**src/rtl/awb_gain_apply_pkg.sv**
```systemverilog
// Shared widths, fixed-point constants and pixel type for the AWB gain stage.
package isp_awb_pkg;

    localparam int DATA_WIDTH   = 8;
    localparam int GAIN_WIDTH   = 12;
    localparam int CNT_WIDTH    = 16;
    localparam int GAIN_FRAC    = 10;
    localparam int NUM_CH       = 3;
    localparam int PROD_WIDTH   = DATA_WIDTH + GAIN_WIDTH;
    // Width of (prod + half) >> GAIN_FRAC; the carry bit is kept so the sum cannot wrap.
    localparam int SCALED_WIDTH = PROD_WIDTH - GAIN_FRAC + 1;
    localparam int ROUND_HALF   = 1 << (GAIN_FRAC - 1);

    localparam logic [GAIN_WIDTH-1:0] GAIN_UNITY = 12'h400;

    typedef struct packed {
        logic [DATA_WIDTH-1:0] r;
        logic [DATA_WIDTH-1:0] g;
        logic [DATA_WIDTH-1:0] b;
    } rgb_pix_t;

endpackage

```
**src/rtl/awb_gain_apply_if.sv**
```systemverilog
// RGB pixel stream with frame markers and a valid/ready handshake.
interface awb_gain_apply_if;

    logic [3*isp_awb_pkg::DATA_WIDTH-1:0] data;
    logic                                 valid;
    logic                                 sof;
    logic                                 eof;
    logic                                 ready;

    modport master (output data, output valid, output sof, output eof, input ready);
    modport slave  (input data, input valid, input sof, input eof, output ready);

endinterface

```
**src/rtl/awb_channel_mul.sv**
```systemverilog
// One colour channel: multiply by a Q2.10 gain, round to nearest, saturate to 8 bits.
// Two registered stages (product, then result) that only move when adv_i is high.
module awb_channel_mul
    import isp_awb_pkg::*;
(
    input  logic                  clk_i,
    input  logic                  rst_i,
    input  logic                  adv_i,
    input  logic [DATA_WIDTH-1:0] pix_i,
    input  logic [GAIN_WIDTH-1:0] gain_i,
    output logic [DATA_WIDTH-1:0] res_o,
    output logic                  clip_o
);

    logic [PROD_WIDTH-1:0]   prod_d, prod_q;
    logic [PROD_WIDTH:0]     rounded;
    logic [SCALED_WIDTH-1:0] scaled;
    logic [DATA_WIDTH-1:0]   res_d, res_q;
    logic                    clip_d, clip_q;

    // Full-precision product; a zero gain naturally yields zero.
    always_comb begin
        prod_d = PROD_WIDTH'(pix_i) * PROD_WIDTH'(gain_i);
    end

    // Round half-up, drop the fraction, clamp anything above the 8-bit range.
    always_comb begin
        rounded = {1'b0, prod_q} + (PROD_WIDTH + 1)'(ROUND_HALF);
        scaled  = SCALED_WIDTH'(rounded >> GAIN_FRAC);
        clip_d  = |scaled[SCALED_WIDTH-1:DATA_WIDTH];
        res_d   = clip_d ? '1 : scaled[DATA_WIDTH-1:0];
    end

    // Stall-aware product and result registers.
    always_ff @(posedge clk_i) begin
        if (rst_i) begin
            prod_q <= '0;
            res_q  <= '0;
            clip_q <= 1'b0;
        end else if (adv_i) begin
            prod_q <= prod_d;
            res_q  <= res_d;
            clip_q <= clip_d;
        end
    end

    assign res_o  = res_q;
    assign clip_o = clip_q;

endmodule

```
**src/rtl/awb_gain_apply.sv**
```systemverilog
// White-balance gain application: double-buffered per-channel gains swapped at
// SOF, 3-stage stall-able multiply/round/saturate pipeline, per-frame clip count.
module awb_gain_apply
    import isp_awb_pkg::*;
(
    input  logic                  clk_i,
    input  logic                  rst_i,
    input  logic                  cfg_enable_i,
    input  logic [GAIN_WIDTH-1:0] awb_gain_r_i,
    input  logic [GAIN_WIDTH-1:0] awb_gain_g_i,
    input  logic [GAIN_WIDTH-1:0] awb_gain_b_i,
    input  logic                  awb_done_i,
    awb_gain_apply_if.slave       rgb_in,
    awb_gain_apply_if.master      rgb_out,
    output logic [GAIN_WIDTH-1:0] gain_active_r_o,
    output logic [GAIN_WIDTH-1:0] gain_active_g_o,
    output logic [GAIN_WIDTH-1:0] gain_active_b_o,
    output logic [CNT_WIDTH-1:0]  clip_count_o
);

    logic adv, sof_beat;
    logic pend_valid_q, enable_active_q;
    logic s1_valid_q, s1_sof_q, s1_eof_q;
    logic s2_valid_q, s2_sof_q, s2_eof_q;
    logic out_valid_q, out_sof_q, out_eof_q;
    logic out_beat, clip_any;
    logic [CNT_WIDTH-1:0] clip_base, clip_run_d, clip_run_q, clip_count_q;

    rgb_pix_t pix_in, pix_out;
    logic [DATA_WIDTH-1:0] pix_ch[NUM_CH];
    logic [DATA_WIDTH-1:0] res_ch[NUM_CH];
    logic [GAIN_WIDTH-1:0] awb_gain[NUM_CH];
    logic [GAIN_WIDTH-1:0] act_gain[NUM_CH];
    logic [NUM_CH-1:0]     clip_ch;

    // Every stage moves together; the output register is the only place a stall originates.
    assign adv          = !out_valid_q || rgb_out.ready;
    assign rgb_in.ready = adv;
    assign sof_beat     = rgb_in.valid && rgb_in.sof && adv;

    assign pix_in      = rgb_pix_t'(rgb_in.data);
    assign pix_ch[0]   = pix_in.r;
    assign pix_ch[1]   = pix_in.g;
    assign pix_ch[2]   = pix_in.b;
    assign awb_gain[0] = awb_gain_r_i;
    assign awb_gain[1] = awb_gain_g_i;
    assign awb_gain[2] = awb_gain_b_i;

    // Pending flag and latched enable: SOF consumes the pending set, otherwise awb_done fills it.
    always_ff @(posedge clk_i) begin
        if (rst_i) begin
            pend_valid_q    <= 1'b0;
            enable_active_q <= 1'b0;
        end else if (sof_beat) begin
            pend_valid_q    <= 1'b0;
            enable_active_q <= cfg_enable_i;
        end else if (awb_done_i) begin
            pend_valid_q    <= 1'b1;
        end
    end

    genvar gi;
    generate
        for (gi = 0; gi < NUM_CH; gi++) begin : g_ch
            logic [GAIN_WIDTH-1:0] pend_q, act_q, frame_gain, s1_gain_d, s1_gain_q;
            logic [DATA_WIDTH-1:0] s1_pix_q;

            // Gain for this beat: a SOF beat already sees the gains it is about to install.
            always_comb begin
                frame_gain = act_q;
                if (awb_done_i) begin
                    frame_gain = awb_gain[gi];
                end else if (pend_valid_q) begin
                    frame_gain = pend_q;
                end
                s1_gain_d = enable_active_q ? act_q : GAIN_UNITY;
                if (sof_beat) begin
                    s1_gain_d = cfg_enable_i ? frame_gain : GAIN_UNITY;
                end
            end

            // Double buffer: capture on awb_done, promote to active on the SOF beat.
            always_ff @(posedge clk_i) begin
                if (rst_i) begin
                    pend_q <= GAIN_UNITY;
                    act_q  <= GAIN_UNITY;
                end else if (sof_beat) begin
                    act_q  <= frame_gain;
                end else if (awb_done_i) begin
                    pend_q <= awb_gain[gi];
                end
            end

            // S1: register the pixel channel together with its effective gain.
            always_ff @(posedge clk_i) begin
                if (rst_i) begin
                    s1_pix_q  <= '0;
                    s1_gain_q <= '0;
                end else if (adv) begin
                    s1_pix_q  <= pix_ch[gi];
                    s1_gain_q <= s1_gain_d;
                end
            end

            awb_channel_mul u_mul (
                .clk_i  (clk_i),
                .rst_i  (rst_i),
                .adv_i  (adv),
                .pix_i  (s1_pix_q),
                .gain_i (s1_gain_q),
                .res_o  (res_ch[gi]),
                .clip_o (clip_ch[gi])
            );

            assign act_gain[gi] = act_q;
        end
    endgenerate

    // Valid and frame markers ride alongside the data through all three stages.
    always_ff @(posedge clk_i) begin
        if (rst_i) begin
            s1_valid_q  <= 1'b0;
            s1_sof_q    <= 1'b0;
            s1_eof_q    <= 1'b0;
            s2_valid_q  <= 1'b0;
            s2_sof_q    <= 1'b0;
            s2_eof_q    <= 1'b0;
            out_valid_q <= 1'b0;
            out_sof_q   <= 1'b0;
            out_eof_q   <= 1'b0;
        end else if (adv) begin
            s1_valid_q  <= rgb_in.valid;
            s1_sof_q    <= rgb_in.valid && rgb_in.sof;
            s1_eof_q    <= rgb_in.valid && rgb_in.eof;
            s2_valid_q  <= s1_valid_q;
            s2_sof_q    <= s1_sof_q;
            s2_eof_q    <= s1_eof_q;
            out_valid_q <= s2_valid_q;
            out_sof_q   <= s2_sof_q;
            out_eof_q   <= s2_eof_q;
        end
    end

    assign out_beat = out_valid_q && rgb_out.ready;
    assign clip_any = |clip_ch;

    // Running clip count: restarts on the SOF beat (which itself counts), saturates at all-ones.
    always_comb begin
        clip_base  = out_sof_q ? '0 : clip_run_q;
        clip_run_d = clip_run_q;
        if (out_beat) begin
            clip_run_d = (clip_any && (clip_base != '1)) ? clip_base + 1'b1 : clip_base;
        end
    end

    // Publish the completed frame's count on its EOF beat.
    always_ff @(posedge clk_i) begin
        if (rst_i) begin
            clip_run_q   <= '0;
            clip_count_q <= '0;
        end else begin
            clip_run_q <= clip_run_d;
            if (out_beat && out_eof_q) begin
                clip_count_q <= clip_run_d;
            end
        end
    end

    assign pix_out.r     = res_ch[0];
    assign pix_out.g     = res_ch[1];
    assign pix_out.b     = res_ch[2];
    assign rgb_out.data  = pix_out;
    assign rgb_out.valid = out_valid_q;
    assign rgb_out.sof   = out_sof_q;
    assign rgb_out.eof   = out_eof_q;

    assign gain_active_r_o = act_gain[0];
    assign gain_active_g_o = act_gain[1];
    assign gain_active_b_o = act_gain[2];
    assign clip_count_o    = clip_count_q;

endmodule
```
**src/flat_wrapper.sv**
```systemverilog
// flat-port wrapper written by rule: the top's interface ports become plain ports
module awb_gain_apply_flat import isp_awb_pkg::*;
  (clk_i, rst_i, cfg_enable_i, awb_gain_r_i, awb_gain_g_i, awb_gain_b_i, awb_done_i, gain_active_r_o, gain_active_g_o, gain_active_b_o, clip_count_o, rgb_in_data, rgb_in_valid, rgb_in_sof, rgb_in_eof, rgb_in_ready, rgb_out_data, rgb_out_valid, rgb_out_sof, rgb_out_eof, rgb_out_ready);
  awb_gain_apply_if rgb_in_i ();
  awb_gain_apply_if rgb_out_i ();
  input  logic clk_i;
  input  logic rst_i;
  input  logic cfg_enable_i;
  input  logic [GAIN_WIDTH-1:0] awb_gain_r_i;
  input  logic [GAIN_WIDTH-1:0] awb_gain_g_i;
  input  logic [GAIN_WIDTH-1:0] awb_gain_b_i;
  input  logic awb_done_i;
  output logic [GAIN_WIDTH-1:0] gain_active_r_o;
  output logic [GAIN_WIDTH-1:0] gain_active_g_o;
  output logic [GAIN_WIDTH-1:0] gain_active_b_o;
  output logic [CNT_WIDTH-1:0] clip_count_o;
  input wire logic [$bits(rgb_in_i.data)-1:0] rgb_in_data;
  input wire logic [$bits(rgb_in_i.valid)-1:0] rgb_in_valid;
  input wire logic [$bits(rgb_in_i.sof)-1:0] rgb_in_sof;
  input wire logic [$bits(rgb_in_i.eof)-1:0] rgb_in_eof;
  output wire logic [$bits(rgb_in_i.ready)-1:0] rgb_in_ready;
  output wire logic [$bits(rgb_out_i.data)-1:0] rgb_out_data;
  output wire logic [$bits(rgb_out_i.valid)-1:0] rgb_out_valid;
  output wire logic [$bits(rgb_out_i.sof)-1:0] rgb_out_sof;
  output wire logic [$bits(rgb_out_i.eof)-1:0] rgb_out_eof;
  input wire logic [$bits(rgb_out_i.ready)-1:0] rgb_out_ready;
  assign rgb_in_i.data = rgb_in_data;
  assign rgb_in_i.valid = rgb_in_valid;
  assign rgb_in_i.sof = rgb_in_sof;
  assign rgb_in_i.eof = rgb_in_eof;
  assign rgb_in_ready = rgb_in_i.ready;
  assign rgb_out_data = rgb_out_i.data;
  assign rgb_out_valid = rgb_out_i.valid;
  assign rgb_out_sof = rgb_out_i.sof;
  assign rgb_out_eof = rgb_out_i.eof;
  assign rgb_out_i.ready = rgb_out_ready;
  awb_gain_apply u_core (.clk_i(clk_i), .rst_i(rst_i), .cfg_enable_i(cfg_enable_i), .awb_gain_r_i(awb_gain_r_i), .awb_gain_g_i(awb_gain_g_i), .awb_gain_b_i(awb_gain_b_i), .awb_done_i(awb_done_i), .rgb_in(rgb_in_i), .rgb_out(rgb_out_i), .gain_active_r_o(gain_active_r_o), .gain_active_g_o(gain_active_g_o), .gain_active_b_o(gain_active_b_o), .clip_count_o(clip_count_o));
endmodule
```
**config.mk**
```make
export PLATFORM = ihp-sg13g2
export DESIGN_NAME = awb_gain_apply_flat
export DESIGN_NICKNAME = d
export VERILOG_FILES = /design/src/rtl/awb_gain_apply_pkg.sv /design/src/rtl/awb_gain_apply_if.sv /design/src/rtl/awb_channel_mul.sv /design/src/rtl/awb_gain_apply.sv /design/src/flat_wrapper.sv
export SDC_FILE = /design/constraint.sdc
export NUM_CORES = 1
export LEC_CHECK = 0
export BUFFER_PORTS_ARGS = -buffer_cell sg13g2_buf_2
export CAP_MARGIN = 25
export CORE_AREA = 22 22 372 236
export CTS_CLUSTER_DIAMETER = 80
export DETAILED_ROUTE_END_ITERATION = 12
export DIE_AREA = 0 0 394 258
export GPL_ROUTABILITY_DRIVEN = 0
export GPL_TIMING_DRIVEN = 1
export PLACE_DENSITY = 0.93
export SLEW_MARGIN = 20
export SYNTH_ARGS = -nofsm -noshare
export SYNTH_HDL_FRONTEND = slang
export SYNTH_HIERARCHICAL = 1
export SYNTH_SLANG_ARGS = --single-unit
```
**constraint.sdc**
```tcl
create_clock -name clk_i -period 3.5 [get_ports clk_i]
set_input_delay 0.7 -clock clk_i [delete_from_list [all_inputs] [get_ports clk_i]]
set_output_delay 0.7 -clock clk_i [all_outputs]
set_load 0.01 [all_outputs]
```
==> results of run 1 <==
## path summary, 6_finish.rpt
kind,slack (ps),end,cells after the start
max,200,u_core/g_ch[2].u_mul/prod_q[10]$_SDFFE_PP0P_,18
min,290,u_core/clip_count_o[2]$_SDFFE_PP0P_,2
max reg2reg,200,u_core/g_ch[2].u_mul/prod_q[10]$_SDFFE_PP0P_,18
min reg2reg,290,u_core/clip_count_o[2]$_SDFFE_PP0P_,2
## per-layer routing
layer / GRT usage, % / up-vias / share of wire, %
Metal4: 0.3920 / 24 / 6.0
Metal1: - / 13152 / -
Metal5: 0 / - / 0.18
Metal3: 21.11 / 1192 / 46
Metal2: 29.73 / 11984 / 48
## flip-flops by register name, summed over array words and instances, names as in the netlist, 3 cells and up
name,count
u_core/g_ch.pend_q,36
u_core/g_ch.s1_gain_q,36
u_core/g_ch.u_mul/prod_q,33
u_core/g_ch.s1_pix_q,24
u_core/g_ch.u_mul/res_o,24
u_core/clip_count_o,16
u_core/clip_run_q,16
u_core/gain_active_b_o,12
u_core/gain_active_g_o,12
u_core/gain_active_r_o,12
u_core/g_ch.u_mul/clip_o,3
## per-stage QoR
stage	power, mW	area [µm²]	setup slack, ps
3_3_place_gp	4.692	47320	420.3
3_5_place_dp	4.723	47320	199.5
5_1_grt	7.683	49530	-13.41
2_1_floorplan	4.514	46910	892.1
4_1_cts	7.452	49340	175.7
6_report	7.477	49530	197.6
## cell families after synthesis
| logic type | count (synthesis) | share of synthesized area (%) |
|---|---|---|
| AND/OR/NAND/NOR | 1631 | 31.48 |
| AO/OA/AOI/OAI | 879 | 19.74 |
| XOR/XNOR | 424 | 13.61 |
| buffers and inverters | 358 | 7.895 |
| flip-flops | 235 | 25.45 |
| multiplexers | 44 | 1.765 |
| other | 4 | 0.06419 |
## cell usage in the layout (no fill, tap or decap), types with 14 or more instances in the layout
cell type and instances:
a21o_1 84, a21oi_1 301, a221oi_1 91, a22oi_1 77
and2_1 95, and3_1 29, buf_1 316, buf_16 43
buf_2 162, dfrbpq_1 235, inv_1 70, mux2_1 44
nand2_1 563, nand2_2 30, nand2b_1 57, nand3_1 101
nand3b_1 59, nand4_1 59, nor2_1 205, nor2b_1 116
nor3_1 188, nor4_1 14, o21ai_1 323, or2_1 56
or3_1 16, tiehi 235, xnor2_1 283, xor2_1 141
## report_power, final
part	switching [mW]	internal (mW)
Clock	0.907	1.83
Sequential	0.0808	3.77
Combinational	0.554	0.329
## area by class of cell
type	count	area (µm²)	area share, %
multi-input combinational	2978	30120	60.81
sequential	235	11510	23.24
inverter	70	382.8	0.7729
tie	235	1706	3.443
clock inverter	3	19.96	0.04030
timing repair buffer	480	3792	7.656
clock buffer	45	1998	4.033
## timing repair
item / CTS / global route
setup buffers: 0 / 25
resized for setup: 0 / 3
endpoints found under the setup margin: 0 / 11
## worst max-delay path: cells and delay by family (launching register included)
kind            cells  cell delay [ps]
xor+xnor            1              310
mux                 2              370
buf+inv             3              410
flops               1              260
compound gates      7             1180
simple gates        5              640
==> out/metrics.cfg, run 1 <==
[route]
drc = 0
vias = 26352
firstDrtPassIters = 5
dr_wl_metal3_mm = 46.46
ant_nets = 0
vias_per_cell = 6.513
drt_iter0_markers = 1719
wl_per_cell_um = 24.95
route.metal4.wl_mm = 6.087
routed_wl_mm = 101.0
wl_metal2_mm = 48.23

[timing]
tightest_slew_ps = 598.4
slew_headroom_pct = 76.14
hold_viol = 0
fmax_ghz = 0.3028
fin_crit_sh_pct = 94.35
tns_ps = 0
hold_ws_ps = 287.2
period_minus_slack_ps = 3302
drv_slew = 0
setup-violations-final = 0
rsz0062_at_grt = true
fin_skew_ps = 7.649
fanout_violations = 0

[worst_hold_path]
min-delay-start = u_core/clip_count_o[2]$_SDFFE_PP0P_
min_path_type = register to register

[die]
initial_utilization_pct = 61.06
core_um2 = 74070
ios = 148
std_cell_rows = 56
chipHeight_um = 258
die_x_um = 394
taps = 0
die_area_um2 = 101700

[worst_setup_path]
critPathArrivalTime_ps = 3440
start_kind = register
end_kind = register
cp_cell_sequence = buf_1 -> nand3b_1 -> and3_1 -> o21ai_1 -> xnor2_1 -> nand4_1 -> nand4_1 -> mux2_1 -> a221oi_1 -> a221oi_1 -> buf_1 -> buf_1 -> o21ai_1 -> a21o_1 -> a21oi_1 -> nor3_1 -> mux2_1 -> a21oi_1
r2r_start = u_core/g_ch[2].s1_pix_q[6]$_SDFFE_PP0P_
crit_fanout = 7
worstPathRequired_ps = 3640
startpoint = u_core/g_ch[2].s1_pix_q[6]$_SDFFE_PP0P_
path_class = register to register
cp_slowest_stage_delay_ps = 310
worst_path_most_repeated_cell = buf_1
critPathSlowestCell = xnor2_1

[power]
power_leakage_nw = 1781
powerDensity_nw_per_um2 = 151.0
vdd_drop_max_uv = 7645

[synth]
yosys.area.top_type = dfrbpq_1
synth_top_area_share_pct = 25.45
synth_cell_types = 37
avgSynthCellArea_um2 = 12.65
synth_area_leaders = dfrbpq_1 25%, xnor2_1 9.1%, nand2_1 9.0%
synth_seq_cells = 235
ys.flop_type = dfrbpq_1
synth_common_cells = 563 x nand2_1, 323 x o21ai_1, 301 x a21oi_1, 283 x xnor2_1, 235 x dfrbpq_1
ys_seq_area_share_pct = 25.45
yosysWarningCount = 7
synth_area_um2 = 45230
yosysMostFrequentCell = nand2_1
synth_cells = 3575

[grt]
grt-ovfl-total = 0
grt_max_degree = 9
grt_pass1_vias = 25671
track_usage_pct = 12.57
grt_pass1_wl_mm = 159.5
antenna_found_initial = 0

[placement]
dp_cells = 3973
numPortBuffers = 147
dp_hpwl_mm = 79.82

[cts]
cts_root_buffer = buf_16
clk_pin_slew_ps = 20
clk_path_buf_depth = 3
ctsHoldBuffers = 0
clock_sinks = 235
tritoncts = built
clock_latency_ps = 270
h-tree-depth = 3
cts_buffers = 41

[finish]
antenna_cells = 0
nNetsFinal = 4109
final_util_pct = 66.87
fillCellCount = 3760
fin_cells = 4046
area_delta_synth_final_pct = 9.503
drive_above_1_share_pct = 6.525

[flow_run]
maxCapViolCount = 0

[status]
status = complete, no violations

No activity file was read; power rests on OpenSTA's default activity.
==> run 2, diff against run 1 <==
- ABC_AREA: unset -> 1
- CORE_AREA: 22 22 372 236 -> 22 22 345 219
- DIE_AREA: 0 0 394 258 -> 0 0 367 241
- PLACE_DENSITY: 0.93 -> 0.94
- SLEW_MARGIN: 20 -> unset
==> run 2 against run 1 <==
Compared with the run above:
- hold slack better by 0.78 ps
- sequential power is 1% higher
- final area is 14% lower
- global-route usage is 1.2 points lower
- highest routed layer unchanged
- combinational power is 11% lower
- worst setup slack better by 330 ps
- largest cell class unchanged
- die area is 13% lower
- cell count is 10% lower
- via count is 20% lower
- maximum frequency is 11% higher
- critical path depth is 8 higher
==> out/metrics.cfg, run 2 <==
[cts]
clk_pin_slew_ps = 20  ; about the same
h-tree-depth = 3  ; unchanged
clock_latency_ps = 270  ; about the same
clock_sinks = 235  ; unchanged
cts_setup_buffers = 0  ; unchanged
ctsHoldBuffers = 0  ; unchanged
clk_path_buf_depth = 3  ; unchanged
tritoncts = built  ; unchanged
cts_resized = 0  ; unchanged
cts_buffers = 40  ; was 41
cts_root_buffer = buf_16  ; unchanged

[route]
drt_iter0_markers = 1188  ; was 1719
wl_per_cell_um = 21.54  ; was 24.95 µm
drc = 0  ; unchanged
ant_nets = 0  ; unchanged
firstDrtPassIters = 5  ; unchanged
routed_wl_mm = 78.20  ; was 101.0 mm
vias = 21110  ; was 26352
vias_per_cell = 5.814  ; was 6.513

[die]
die_x_um = 367  ; was 394 µm
core_um2 = 62180  ; was 74070 µm²
initial_utilization_pct = 61.69  ; was 61.06%
std_cell_rows = 51  ; was 56
ios = 148  ; unchanged
taps = 0  ; unchanged
die_area_um2 = 88450  ; was 101700 µm²
chipHeight_um = 241  ; was 258 µm

[grt]
grt-ovfl-total = 0  ; unchanged
grt_pass1_wl_mm = 124.9  ; was 159.5 mm
track_usage_pct = 11.39  ; was 12.57%
antenna_found_initial = 0  ; unchanged
grt_pass1_vias = 20891  ; was 25671
grt_max_degree = 9  ; unchanged

[synth]
ys.flop_type = dfrbpq_1  ; unchanged
ys_seq_area_share_pct = 30.01  ; was 25.45%
avgSynthCellArea_um2 = 12.07  ; was 12.65 µm²
synth_cells = 3179  ; was 3575
synth_top_area_share_pct = 30.01  ; was 25.45%
synth_area_leaders = dfrbpq_1 30%, nand2_1 11%, a21oi_1 9.5%  ; was dfrbpq_1 25%, xnor2_1 9.1%, nand2_1 9.0%
yosysMostFrequentCell = nand2_1  ; unchanged
synth_cell_types = 36  ; was 37
synth_area_um2 = 38360  ; was 45230 µm²
synth_seq_cells = 235  ; unchanged
synth_common_cells = 561 x nand2_1, 400 x a21oi_1, 361 x inv_1, 326 x o21ai_1, 244 x nor2_1  ; was 563 x nand2_1, 323 x o21ai_1, 301 x a21oi_1, 283 x xnor2_1, 235 x dfrbpq_1
yosysWarningCount = 7  ; unchanged
yosys.area.top_type = dfrbpq_1  ; unchanged

[worst_hold_path]
min-delay-start = u_core/s2_eof_q$_SDFFE_PP0P_  ; was u_core/clip_count_o[2]$_SDFFE_PP0P_
min_path_type = register to register  ; unchanged

[worst_setup_path]
start_kind = register  ; unchanged
end_kind = register  ; unchanged
r2r_start = u_core/g_ch[2].s1_pix_q[3]$_SDFFE_PP0P_  ; was u_core/g_ch[2].s1_pix_q[6]$_SDFFE_PP0P_
crit_fanout = 8  ; was 7
cp_slowest_stage_delay_ps = 260  ; was 310 ps
path_class = register to register  ; unchanged
worstPathRequired_ps = 3640  ; about the same
startpoint = u_core/g_ch[2].s1_pix_q[3]$_SDFFE_PP0P_  ; was u_core/g_ch[2].s1_pix_q[6]$_SDFFE_PP0P_
critPathSlowestCell = dfrbpq_1  ; was xnor2_1
critPathArrivalTime_ps = 3110  ; was 3440 ps

[finish]
nNetsFinal = 3697  ; was 4109
reg_top3 = u_core/g_ch.pend_q (36), u_core/g_ch.s1_gain_q (36), u_core/g_ch.u_mul/prod_q (33)  ; unchanged
mostFrequentLayoutCells = 561 x nand2_1, 400 x a21oi_1, 361 x inv_1  ; was 563 x nand2_1, 323 x o21ai_1, 316 x buf_1
final_area_um2 = 42770  ; was 49530 µm²
antenna_cells = 0  ; unchanged
layout_commonest_cell = nand2_1  ; unchanged
drive_above_1_share_pct = 10.82  ; was 6.525%
fin_cells = 3631  ; was 4046
area_delta_synth_final_pct = 11.49  ; was 9.503%

[power]
power_leakage_nw = 1446  ; was 1781 nW
finalPower_mw = 7.320  ; was 7.477 mW
vdd_drop_max_uv = 7056  ; was 7645 µV
powerDensity_nw_per_um2 = 171.2  ; was 151.0 nW/µm²

[status]
status = complete, no violations  ; unchanged

[timing]
tns_ps = 0  ; unchanged
tightest_slew_ps = 446.4  ; was 598.4 ps
slew_headroom_pct = 82.20  ; was 76.14%
fin_skew_ps = 8.423  ; was 7.649 ps
setup-violations-final = 0  ; unchanged
hold_viol = 0  ; unchanged
hold_ws_ps = 287.9  ; was 287.2 ps
fin_crit_sh_pct = 84.84  ; was 94.35%
fanout_violations = 0  ; unchanged
period_minus_slack_ps = 2969  ; was 3302 ps
fmax_ghz = 0.3368  ; was 0.3028 GHz
drv_slew = 0  ; unchanged
rsz0062_at_grt = false  ; was true

[placement]
dp_cells = 3587  ; was 3973
dp_hpwl_mm = 63.08  ; was 79.82 mm
place_area_um2 = 40830  ; was 47320 µm²
numPortBuffers = 147  ; unchanged

[flow_run]
maxCapViolCount = 0  ; unchanged

-- run 2: cell types whose count changed in the layout (fill, tap and decap cells not counted), moves of 58 or more --
cell      before  now
nor2b_1      116   53
nand2_2       30  129
a22oi_1       77   15
buf_1        316  183
xnor2_1      283  225
a21o_1        84   16
a21oi_1      301  400
and2_1        95   29
nor3_1       188   12
inv_1         70  361
a221oi_1      91    0
-- run 2: cell type report --
type	instances	area, µm²
Tie cell	235	1706
Clock buffer	43	1929
Clock inverter	1	10.89
Fill cell	3136	19420
Inverter	372	2056
Sequential cell	235	11510
Multi-Input combinational cell	2412	22860
Timing Repair Buffer	333	2689
-- run 2: path summary, 6_finish.rpt --
kind,endpoint,slack [ps],depth (start not counted)
worst max-delay path,u_core/g_ch[2].u_mul/prod_q[18]$_SDFFE_PP0P_,530,26
worst min-delay path,u_core/s2_eof_q$_SDFFE_PP0P_,290,2
worst max register to register,u_core/g_ch[2].u_mul/prod_q[18]$_SDFFE_PP0P_,530,26
worst min register to register,u_core/s2_eof_q$_SDFFE_PP0P_,290,2
-- run 2: metal layers --
layer	global-route usage [%]	vias up	routed length (µm)
Metal5	0	-	67
Metal1	-	10964	-
Metal2	26.71	9408	38690
Metal4	0.2842	14	3944
Metal3	19.29	724	35500
-- run 2: where the power goes --
| part | switching (mW) | internal, mW |
|---|---|---|
| combinational | 0.499 | 0.287 |
| sequential | 0.0854 | 3.80 |
| clock | 0.875 | 1.77 |
| total | 1.46 | 5.86 |
-- run 2: cells by family after synthesis --
kind of cell	share of synthesized area, %
AOI/OAI and AO/OA	19.03
DFF	30.01
buffers and inverters	10.31
other	0.07568
and+or+nand+nor	27.74
xor gates and xnor gates	12.83
-- run 2: through the flow --
step	setup WS [ps]	utilization, %
after floorplan	1145	-
after global placement	729.0	65.65
after detailed placement	659.4	65.65
after CTS	600.0	68.77
after global routing	292.9	68.77
final	530.6	68.77
-- run 2: critical path, delay by kind of cell (launching register included) --
family,cells,cell delay [ps]
simple gates,18,1440
xor+xnor,4,670
flops,1,260
buf+inv,2,260
compound gates,2,210
